File: src/rtl/seed_pkg.sv
// Shared constants and FSM encoding for the seed bit RAM and its write-side loader.
package seed_pkg;

  localparam int unsigned SEED_WORDS  = 256;
  localparam int unsigned SEED_ADDR_W = 8;
  localparam int unsigned SEED_DATA_W = 16;
  localparam int unsigned SEED_BITS   = 4096;

  typedef enum logic [1:0] {
    ST_EMPTY = 2'd0,
    ST_DRAIN = 2'd1,
    ST_LOAD  = 2'd2,
    ST_VALID = 2'd3
  } seed_state_e;

endpackage

File: src/rtl/seed_ram_loader.sv
// Write-side controller for the seed bit RAM: streams seed words into the RAM
// and blocks bit-reader reads while the seed is being rewritten.
module seed_ram_loader
  import seed_pkg::*;
#(
  parameter int unsigned WORDS  = SEED_WORDS,
  parameter int unsigned ADDR_W = SEED_ADDR_W,
  parameter int unsigned DATA_W = SEED_DATA_W
) (
  input  logic              clk_in,
  input  logic              rst,
  input  logic              load_start,
  input  logic [ADDR_W:0]   load_len,
  input  logic              s_valid,
  input  logic [DATA_W-1:0] s_data,
  output logic              s_ready,
  output logic              ram_wren,
  output logic [ADDR_W-1:0] ram_wraddress,
  output logic [DATA_W-1:0] ram_data,
  input  logic              rd_en,
  output logic              rd_en_gated,
  input  logic              rd_busy,
  output logic              seed_valid,
  output logic              load_done,
  output logic              busy,
  output logic [ADDR_W:0]   word_count
);

  localparam int unsigned CNT_W = ADDR_W + 1;

  seed_state_e       state_q, state_d;
  logic [CNT_W-1:0]  count_q, count_d;
  logic [CNT_W-1:0]  len_q, len_d;
  logic [CNT_W-1:0]  eff_len_c;
  logic              wren_q, wren_d;
  logic [ADDR_W-1:0] addr_q, addr_d;
  logic [DATA_W-1:0] data_q, data_d;
  logic              done_q, done_d;
  logic              valid_q, valid_d;
  logic              busy_q, busy_d;
  logic              handshake_c;

  // Ready and read gating depend only on registered state, never on s_valid.
  assign s_ready       = (state_q == ST_LOAD) && (count_q < len_q);
  assign handshake_c   = s_valid && s_ready;
  assign rd_en_gated   = (state_q == ST_VALID) && rd_en;
  assign ram_wren      = wren_q;
  assign ram_wraddress = addr_q;
  assign ram_data      = data_q;
  assign load_done     = done_q;
  assign seed_valid    = valid_q;
  assign busy          = busy_q;
  assign word_count    = count_q;

  always_ff @(posedge clk_in or negedge rst) begin
    if (!rst) begin
      state_q <= ST_EMPTY;
      count_q <= '0;
      len_q   <= '0;
      wren_q  <= 1'b0;
      addr_q  <= '0;
      data_q  <= '0;
      done_q  <= 1'b0;
      valid_q <= 1'b0;
      busy_q  <= 1'b0;
    end else begin
      state_q <= state_d;
      count_q <= count_d;
      len_q   <= len_d;
      wren_q  <= wren_d;
      addr_q  <= addr_d;
      data_q  <= data_d;
      done_q  <= done_d;
      valid_q <= valid_d;
      busy_q  <= busy_d;
    end
  end

  always_comb begin
    state_d = state_q;
    count_d = count_q;
    len_d   = len_q;
    wren_d  = 1'b0;
    addr_d  = addr_q;
    data_d  = data_q;
    done_d  = 1'b0;

    // A length of zero or beyond the RAM depth means a full-depth load.
    if ((load_len == '0) || (load_len > CNT_W'(WORDS))) begin
      eff_len_c = CNT_W'(WORDS);
    end else begin
      eff_len_c = load_len;
    end

    case (state_q)
      ST_EMPTY: begin
        if (load_start) begin
          state_d = ST_LOAD;
          len_d   = eff_len_c;
          count_d = '0;
        end
      end
      ST_VALID: begin
        if (load_start) begin
          state_d = rd_busy ? ST_DRAIN : ST_LOAD;
          len_d   = eff_len_c;
          count_d = '0;
        end
      end
      ST_DRAIN: begin
        if (!rd_busy) begin
          state_d = ST_LOAD;
          count_d = '0;
        end
      end
      ST_LOAD: begin
        if (handshake_c) begin
          wren_d  = 1'b1;
          addr_d  = count_q[ADDR_W-1:0];
          data_d  = s_data;
          count_d = count_q + CNT_W'(1);
          if ((count_q + CNT_W'(1)) == len_q) begin
            state_d = ST_VALID;
            done_d  = 1'b1;
          end
        end
      end
      default: state_d = ST_EMPTY;
    endcase

    valid_d = (state_d == ST_VALID);
    busy_d  = (state_d == ST_DRAIN) || (state_d == ST_LOAD);
  end

endmodule

File: config.mk
export PLATFORM = ihp-sg13g2
export DESIGN_NAME = seed_ram_loader
export DESIGN_NICKNAME = d
export VERILOG_FILES = /design/src/rtl/seed_pkg.sv /design/src/rtl/seed_ram_loader.sv
export SDC_FILE = /design/constraint.sdc
export NUM_CORES = 1
export LEC_CHECK = 0
export BUFFER_PORTS_ARGS = -buffer_cell sg13g2_buf_1
export CAP_MARGIN = 25
export CORE_UTILIZATION = 48
export DETAILED_ROUTE_END_ITERATION = 7
export HOLD_SLACK_MARGIN = 0.08
export PLACE_DENSITY = 0.76
export SETUP_SLACK_MARGIN = 0.5
export SLEW_MARGIN = 30
export SYNTH_ARGS = -nofsm -noshare
export SYNTH_HDL_FRONTEND = slang
export SYNTH_SLANG_ARGS = --single-unit
File: constraint.sdc
create_clock -name clk_in -period 1.35 [get_ports clk_in]
set_input_delay 0.135 -clock clk_in [delete_from_list [all_inputs] [get_ports clk_in]]
set_output_delay 0.135 -clock clk_in [all_outputs]
set_load 0.02 [all_outputs]
---- Word-level counts from Yosys, hierarchy flattened ----
Index checks and enable logic that the tools add are counted.
operators by class
  add/sub/neg operators ................... 1
  order comparisons ....................... 2
  equal/unequal tests ..................... 10
  multiplexer cells ....................... 17
  reduce and logical (&&, ||, !) cells .... 11
operators by type and width
  operator                                               count
  2-to-1 mux 9 bit                                       4
  case mux 9 bit (3 select lines)                        1
  2-to-1 mux 2 bit                                       6
  adder 9 x 1 -> 9 bit (second input constant)           1
  equality test 9 bit                                    1
  greater-than comparator 9 bit (second input constant)  1
  zero test 9 bit                                        1
  less-than comparator 9 bit                             1
  equality test 2 bit (second input constant)            4
  case mux 2 bit (4 select lines)                        1
  2-to-1 mux 1 bit                                       5
  equality test 2 x 1 -> 1 bit (second input constant)   2
  != test 2 bit (second input constant)                  2
  AND reduction 2 bit                                    2
  logical AND 1 bit                                      3
  AND reduction 3 bit                                    1
  zero test 2 bit                                        1
  logical OR 1 bit                                       2
  != test 2 x 1 -> 1 bit (second input constant)         1
  OR reduction 2 bit                                     1
storage, ports and cells
  register bits ........................... 48
  output and inout bits ................... 39

---- Depth between registers and ports, before layout ----
Gate-level depths: netlist of the first run.
  word-level depth ........................ 7
  gate-level depth with buffers ........... 10
  depth with buffers taken out ............ 7

---- Least setup slack after synthesis of the first run ----
Ideal clock, no wire load.
  path kind ............................... register -> register
  from .................................... register count_q[1], in the netlist word_count[1]
  to ...................................... register addr_q[0], in the netlist ram_wraddress[0]
  setup time .............................. 0.123 ns
  arrival time ............................ 1.283 ns
  slack ................................... -0.056 ns
  cell stages (with the launch flop) ...... 11
  path buffers ............................ 4
  clock period less this slack ............ 1.406 ns
  path through ............................ dfrbpq_1 -> buf_4 -> nand2b_1 -> a221oi_1 -> a221oi_1 -> o21ai_1 -> buf_2 -> nand3_1 -> buf_4 -> buf_8 -> mux2_1
between the ends
  cells in the longest elaborated chain, start to end .. 4
RTL lines
  item                                  RTL line               source
  from (decl)                           seed_ram_loader.sv:32  logic [CNT_W-1:0] count_q, count_d;
  from (signal assigned)                seed_ram_loader.sv:68  count_q <= count_d;
  less-than comparator 9 bit            seed_ram_loader.sv:44  assign s_ready = (state_q == ST_LOAD) && (count_q < len_q);
  logical AND 1 bit                     seed_ram_loader.sv:44
  logical AND 1 bit                     seed_ram_loader.sv:45  assign handshake_c = s_valid && s_ready;
  AND reduction 2 bit (no source line)  n/a
  to (signal assigned)                  seed_ram_loader.sv:71  addr_q <= addr_d;
  to (decl)                             seed_ram_loader.sv:36  logic [ADDR_W-1:0] addr_q, addr_d;
No other way between the ends.
A chain may end at the register's enable or synchronous reset.

---- Worst setup path after layout of the first run ----
  from .................................... register count_q[1], in the netlist word_count[1]
  to ...................................... register busy_q, in the netlist busy
between the ends
  cells in the longest elaborated chain, start to end .. 7
  elaborated cells between the ends (all ways) .. 11
  those cells by class .................... add/sub: 1; order compare: 1; eq/ne: 3; mux: 3; reduce/logical: 3
RTL lines
  item                                                                 RTL line                                       source
  adder 9 x 1 -> 9 bit or less-than comparator 9 bit (tied branches)   seed_ram_loader.sv:122, seed_ram_loader.sv:44
  equality test 9 bit or logical AND 1 bit (tied branches)             seed_ram_loader.sv:122, seed_ram_loader.sv:44
  2-to-1 mux 2 bit or logical AND 1 bit (tied branches)                seed_ram_loader.sv:122, seed_ram_loader.sv:45
  2-to-1 mux 2 bit (*)                                                 seed_ram_loader.sv:117                         if (handshake_c) begin
  case mux 2 bit (4 select lines) (*)                                  seed_ram_loader.sv:95                          case (state_q)
  equality test 2 x 1 -> 1 bit or equality test 2 bit (tied branches)  seed_ram_loader.sv:132                         busy_d = (state_d == ST_DRAIN) || (state_d == ST_LOAD);
  logical OR 1 bit (*)                                                 seed_ram_loader.sv:132
  net busy_d                                                           seed_ram_loader.sv:40                          logic busy_q, busy_d;
  to (signal assigned)                                                 seed_ram_loader.sv:75                          busy_q <= busy_d;
  to (decl)                                                            seed_ram_loader.sv:40
The timed path passes the listed nets; every way through them passes the cells marked *.

==> results of run 1 <==
==> cells by family (layout without fill, tap and decap cells) <==
kind of cell,Yosys count,count (layout),share of synthesized area
AOI/OAI and AO/OA,44,44,0.0986
xor gates and xnor gates,5,5,0.0159
buffers and inverters,26,175,0.0485
DFF,48,48,0.516
muxes,29,29,0.115
and+or+nand+nor,100,100,0.206
==> repair_timing <==
action                     4_1_cts  5_1_grt
resized for setup               41       34
pin swaps                       12        8
hold buffers                     3        1
setup buffers                   16       11
setup endpoints to repair       56       57
hold endpoints to repair         3        1
==> per-layer routing <==
metal   vias to the layer above  global-route usage
Metal2                     1065               0.192
Metal1                     1228                   -
Metal3                       52               0.106
Metal5                        -                   0
Metal4                        5                   0
==> tightest hold or removal path, cell delays in order <==
cell	delay, ns
buf_1	0.06
nand2b_1	0.04
o21ai_1	0.05
==> worst paths after layout <==
check,startpoint,endpoint,depth (start not counted)
worst min register to register,len_q[5],len_q[5],2
worst min-delay path,load_len[7],len_q[7],3
min in group asynchronous,rst,ram_data[9],1
worst max register to register,word_count[1],busy,10
max in group asynchronous,rst,ram_wraddress[7],3
worst max-delay path,word_count[1],busy,10
==> layout by cell type (no fill, tap or decap), types with 8 or more instances in the layout <==
cell and instances:
buf_1 112, buf_2 16, buf_4 9, buf_8 19, dfrbpq_1 34, dfrbpq_2 14
inv_1 9, mux2_1 29, nand2_1 20, nand2b_1 20, nand3_1 8, o21ai_1 24
==> sequential cells by signal, indices dropped and copies added (netlist names) <==
signal / flops
seed_valid: 1
ram_wraddress: 8
state_q: 2
word_count: 9
busy: 1
len_q: 9
ram_wren: 1
ram_data: 16
load_done: 1
==> power groups by stage <==
| stage | Sequential, mW | Combinational, mW | Clock (mW) |
|---|---|---|---|
| after floorplan | 3.05 | 1.24 | 0 |
| after global placement | 2.86 | 1.98 | 0 |
| after detailed placement | 2.87 | 2.03 | 0 |
| after CTS | 2.84 | 2.51 | 0.605 |
| after global routing | 2.90 | 2.99 | 0.659 |
| final | 2.86 | 2.78 | 0.588 |
==> final cells by class <==
cell class	instances	area [sq um]
fill	426	2880
clock buffer	14	167
timing repair buffer	150	1620
inverter	11	67.1
sequential	48	2380
multi-input combinational	178	2050
==> through the flow <==
| stage | setup TNS, ns | setup WS (ns) |
|---|---|---|
| after detailed placement | -0.0518 | -0.0258 |
| after global placement | 0 | 0.00785 |
| final | -1.98 | -0.122 |
| after global routing | -6.35 | -0.236 |
| after floorplan | 0 | 0.00589 |
| after CTS | -1.31 | -0.0909 |
==> synthesized netlist by cell type, types with 3 or more instances <==
| cell | instances |
|---|---|
| a21o_1 | 4 |
| a21oi_1 | 6 |
| a221oi_1 | 5 |
| a22oi_1 | 5 |
| and2_1 | 3 |
| and3_1 | 5 |
| and4_1 | 3 |
| buf_1 | 8 |
| buf_2 | 3 |
| dfrbpq_1 | 48 |
| inv_1 | 11 |
| mux2_1 | 29 |
| nand2_1 | 21 |
| nand2b_1 | 20 |
| nand3_1 | 8 |
| nand4_1 | 6 |
| nor2_1 | 6 |
| nor2b_1 | 8 |
| nor4_1 | 10 |
| o21ai_1 | 24 |
| or2_1 | 3 |
| xnor2_1 | 4 |
==> flow_summary.json, run 1 <==
{
  "period_share": 1.09,
  "crit_buf_inv": 5,
  "cp.arrival_ns": 1.58,
  "power_switching_mw": 1.75,
  "antenna_found_initial": 0,
  "crit_path_max_fanout": 4,
  "synth_ff_type": "dfrbpq_1",
  "hold_violations": 0,
  "wl_per_cell_um": 24.3,
  "status": "finished with violations",
  "die_x_um": 132,
  "top_level_ports": 70,
  "power_density_nw_per_um2": 992,
  "max-slew-margin-rel": 0.911,
  "comb_power_share": 0.446,
  "worstPathRequired_ns": 1.46,
  "gr-total-overflow": 0,
  "final_cell_area_sq_um": 6280,
  "setup_ws_ns": -0.122,
  "rsz0062_at_grt": "yes",
  "violations": "setup timing",
  "cpMostUsedCell": "buf_1",
  "route.detailed.drc": 0,
  "dpl-instance-area_sq_um": 5360,
  "wl_metal3_mm": 4.05,
  "final_cells": 401,
  "grt_usage": 0.0716,
  "dieArea_sq_um": 17600,
  "cts_buffer_depth": 2,
  "metal4_wirelength_um": 208,
  "tritoncts": "done",
  "hold_class": "in2reg",
  "critPathSlowestCell": "dfrbpq_2",
  "top_layer": "Metal5",
  "fmax_mhz": 679,
  "critPathKind": "reg2reg",
  "slowest_delay_ns": 0.21,
  "setup_viol_count_final": 36,
  "grt_pass1_wl_mm": 14.4,
  "dp_cells": 356,
  "dp_hpwl_mm": 7.19,
  "ys_seq_elements": 48,
  "portBuffers": 69,
  "cts.sinks": 48,
  "wl_mm": 9.74,
  "fin_util": 0.685,
  "rrSetupSlack_ns": -0.12,
  "dr.pass1.iters": 4,
  "drive_above_1_share": 0.190,
  "cts_root_buf": "buf_4",
  "die_h_um": 132,
  "num_vias": 2350,
  "drt_iter0_drc": 269,
  "num-nets-final": 429,
  "wl_metal2_mm": 5.46,
  "endpoint_kind": "flop",
  "drt-vias-per-instance": 5.86,
  "antenna_left": 0,
  "synth_top_area_frac": 0.516,
  "syn_to_final_growth_pct": 37.7,
  "synth_warnings": 1,
  "maxSlewViolCount": 0,
  "yosysUniqueCellTypes": 29,
  "tightest_slew_ns": 0.224,
  "finalPower_mw": 6.23,
  "holdWs_ns": 0.0895,
  "synthesis.area_sq_um": 4560,
  "period_needed_ns": 1.47,
  "clk_pin_slew_ns": 0.05,
  "cts_max_level": 3,
  "clk_latency_ns": 0.23,
  "num_antenna_cells": 0,
  "crit_family": "buffers and inverters",
  "syn_inst": 252,
  "syn_nets": 283,
  "tapCellCount": 0,
  "syn_area_per_cell_sq_um": 18.1,
  "p_leak_nw": 230,
  "drv_cap": 0,
  "grt_pass1_vias": 2269,
  "synth.area.top_cells": "dfrbpq_1 52%, mux2_1 12%, o21ai_1 4.8%",
  "start_kind": "flop",
  "grt_max_degree": 9,
  "synth_top_area_cell": "dfrbpq_1",
  "p_clk_frac": 0.094,
  "p_int_mw": 4.48,
  "core_area_sq_um": 9160,
  "drv_fanout": 0,
  "gp_congestion": 0.508,
  "clock_skew_ns": 0.00581,
  "p_seq_frac": 0.460,
  "yosysSeqAreaShare": 0.516,
  "initial_core_util": 0.498,
  "worst_ir_drop_vdd_mv": 10.3,
  "worstPathCellList": "buf_1 -> buf_8 -> nand3_1 -> buf_1 -> mux2_1 -> nor4_2 -> nand4_1 -> buf_2 -> inv_1 -> nor2_1",
  "cts_buffers": 9,
  "core.rowCount": 25,
  "switching_share": 0.281
}
(Power assumes the default switching activity.)
==> run 2: changes to the inputs <==
REMOVE_ABC_BUFFERS = 1   (was default)
==> run 2 against run 1 <==
Against the previous run: the run still ends with setup timing unresolved; critical path depth down 1; global-route usage down 0.081 points; final cell count up 0.50%; setup slack worse by 0.037 ns; routed wire length down 2.4%; clock-buffer cell count down 5; register-to-register slack about the same; power down 4.1%; critical endpoint is now s_ready; highest routed layer is now Metal4.
==> flow_summary.json, run 2 (synthesis results as in run 1) <==
{
  "cts_max_level": 3,
  "fmax_mhz": 663,
  "min_to": "len_q[7]",
  "final_cell_mix": "117 x buf_1, 39 x dfrbpq_1, 29 x mux2_1",
  "num_antenna_cells": 0,
  "setup_ws_ns": -0.159,
  "clock_skew_ns": 0.0109,
  "dpl-instance-area_sq_um": 5330,
  "final_cell_area_sq_um": 6090,
  "cts_root_buf": "buf_4",
  "switching_share": 0.281,
  "wl_per_cell_um": 23.6,
  "finalPower_mw": 5.98,
  "clk_latency_ns": 0.23,
  "num-nets-final": 436,
  "power_density_nw_per_um2": 980,
  "gr-total-overflow": 0,
  "drt_iter0_drc": 200,
  "route.detailed.drc": 0,
  "endpoint_kind": "primary output",
  "core_area_sq_um": 9160,
  "critPathSlowestCell": "dfrbpq_2",
  "setup_viol_count_final": 38,
  "cp.arrival_ns": 1.37,
  "grt_usage": 0.0708,
  "rsz0062_at_grt": "yes",
  "cts_buffer_depth": 2,
  "dp_hpwl_mm": 7.07,
  "p_int_mw": 4.30,
  "syn_to_final_growth_pct": 33.6,
  "start_kind": "flop",
  "status": "finished with violations",
  "period_share": 1.12,
  "grt_pass1_vias": 2317,
  "wl_mm": 9.51,
  "tapCellCount": 0,
  "initial_core_util": 0.498,
  "wl_metal2_mm": 5.04,
  "max-slew-margin-rel": 0.905,
  "r2r-end": "ram_data[7]",
  "worstRegToRegCells": 10,
  "hold_path_depth": 3,
  "maxSlewViolCount": 0,
  "crit_family": "compound AO/OA/AOI/OAI gates",
  "fillers": 436,
  "antenna_found_initial": 0,
  "violations": "setup timing",
  "worst_ir_drop_vdd_mv": 10.3,
  "drv_cap": 0,
  "hp-start": "load_len[7]",
  "antenna_left": 0,
  "register_area_sq_um": 2370,
  "drt-vias-per-instance": 5.80,
  "cts.sinks": 48,
  "fin_util": 0.665,
  "wl_metal3_mm": 4.12,
  "metal4_wirelength_um": 339,
  "grt_max_degree": 9,
  "multi_input_area_sq_um": 1990,
  "drv_fanout": 0,
  "portBuffers": 69,
  "cts_buffers": 9,
  "final_cells": 403,
  "drive_above_1_share": 0.132,
  "top_level_ports": 70,
  "clk_pin_slew_ns": 0.04,
  "p_seq_frac": 0.478,
  "dr.pass1.iters": 4,
  "place_ws_ns": -0.121,
  "hold_violations": 0,
  "crit_buf_inv": 4,
  "die_x_um": 132,
  "largest_reg_flops": 16,
  "power_switching_mw": 1.68,
  "grt_pass1_wl_mm": 14.2,
  "p_clk_frac": 0.090,
  "tightest_slew_ns": 0.237,
  "hold_class": "in2reg",
  "worstPathRequired_ns": 1.22,
  "mostFrequentLayoutCell": "buf_1",
  "reg2reg_from": "word_count[1]",
  "dp_cells": 358,
  "crit_path_max_fanout": 3,
  "die_h_um": 132,
  "critPathKind": "reg2out",
  "p_leak_nw": 236,
  "comb_power_share": 0.432,
  "dieArea_sq_um": 17600,
  "core.rowCount": 25,
  "period_needed_ns": 1.51,
  "slowest_delay_ns": 0.19,
  "gp_congestion": 0.498,
  "tritoncts": "done",
  "worstPathCellList": "buf_2 -> nand2b_1 -> a221oi_1 -> a221oi_1 -> o21ai_1 -> buf_2 -> buf_8 -> and2_1 -> buf_8",
  "num_vias": 2336,
  "rrSetupSlack_ns": -0.13
}
[run 2: worst max-delay path by stage]
stage | slack [ns] | depth (start not counted) | startpoint | to
floorplan | -1.07 | 6 | word_count[0] | ram_data[0]
global placement | -0.08 | 9 | word_count[1] | ram_data[13]
detailed placement | -0.12 | 9 | word_count[1] | ram_data[2]
CTS | -0.18 | 9 | word_count[1] | s_ready
global route | -0.28 | 9 | word_count[2] | s_ready
finish | -0.16 | 9 | word_count[1] | s_ready
[run 2: area by class of cell]
class,count,share of cell area
multi-input cells,178,0.327
clock buffers,9,0.0214
inverters,11,0.0101
flip-flops and latches,48,0.389
repair buffers,157,0.253
[run 2: timing repair]
action                                  CTS  global route
setup buffers                             6            21
hold endpoints to repair                  1             8
pin swaps                                10            14
gates resized for setup                  27            25
endpoints found under the setup margin   55            56
hold buffers                              1             8
[run 2: power groups by stage]
stage	Combinational [mW]	Clock [mW]	Sequential, mW
after floorplan	1.09	0	3.06
after global placement	1.98	0	2.86
after detailed placement	2.00	0	2.88
after CTS	2.28	0.552	2.86
after global routing	2.79	0.607	2.90
final	2.58	0.538	2.86
[run 2: through the flow]
step | setup TNS, ns | hold WS (ns)
2_1_floorplan | -28.79 | 0.217
3_3_place_gp | -1.66 | 0.292
3_5_place_dp | -2.62 | 0.299
4_1_cts | -3.41 | 0.0814
5_1_grt | -8.80 | 0.0816
6_report | -4.01 | 0.0958
[run 2: worst reg2reg max path, stage delays in order (launching register included)]
cell and delay, ns:
dfrbpq_2 0.19, buf_2 0.08, nand2b_1 0.08, a221oi_1 0.13, a221oi_1 0.15, o21ai_1 0.15, buf_1 0.10, nand3_1 0.12
buf_4 0.15, buf_16 0.09, mux2_1 0.13
[run 2: routing by layer]
layer | vias to the layer above | track usage | part of all wire
Metal4 | 0 | 0.00161 | 0.036
Metal1 | 1245 | - | -
Metal2 | 1027 | 0.172 | 0.53
Metal5 | - | 0 | 0
Metal3 | 64 | 0.116 | 0.43
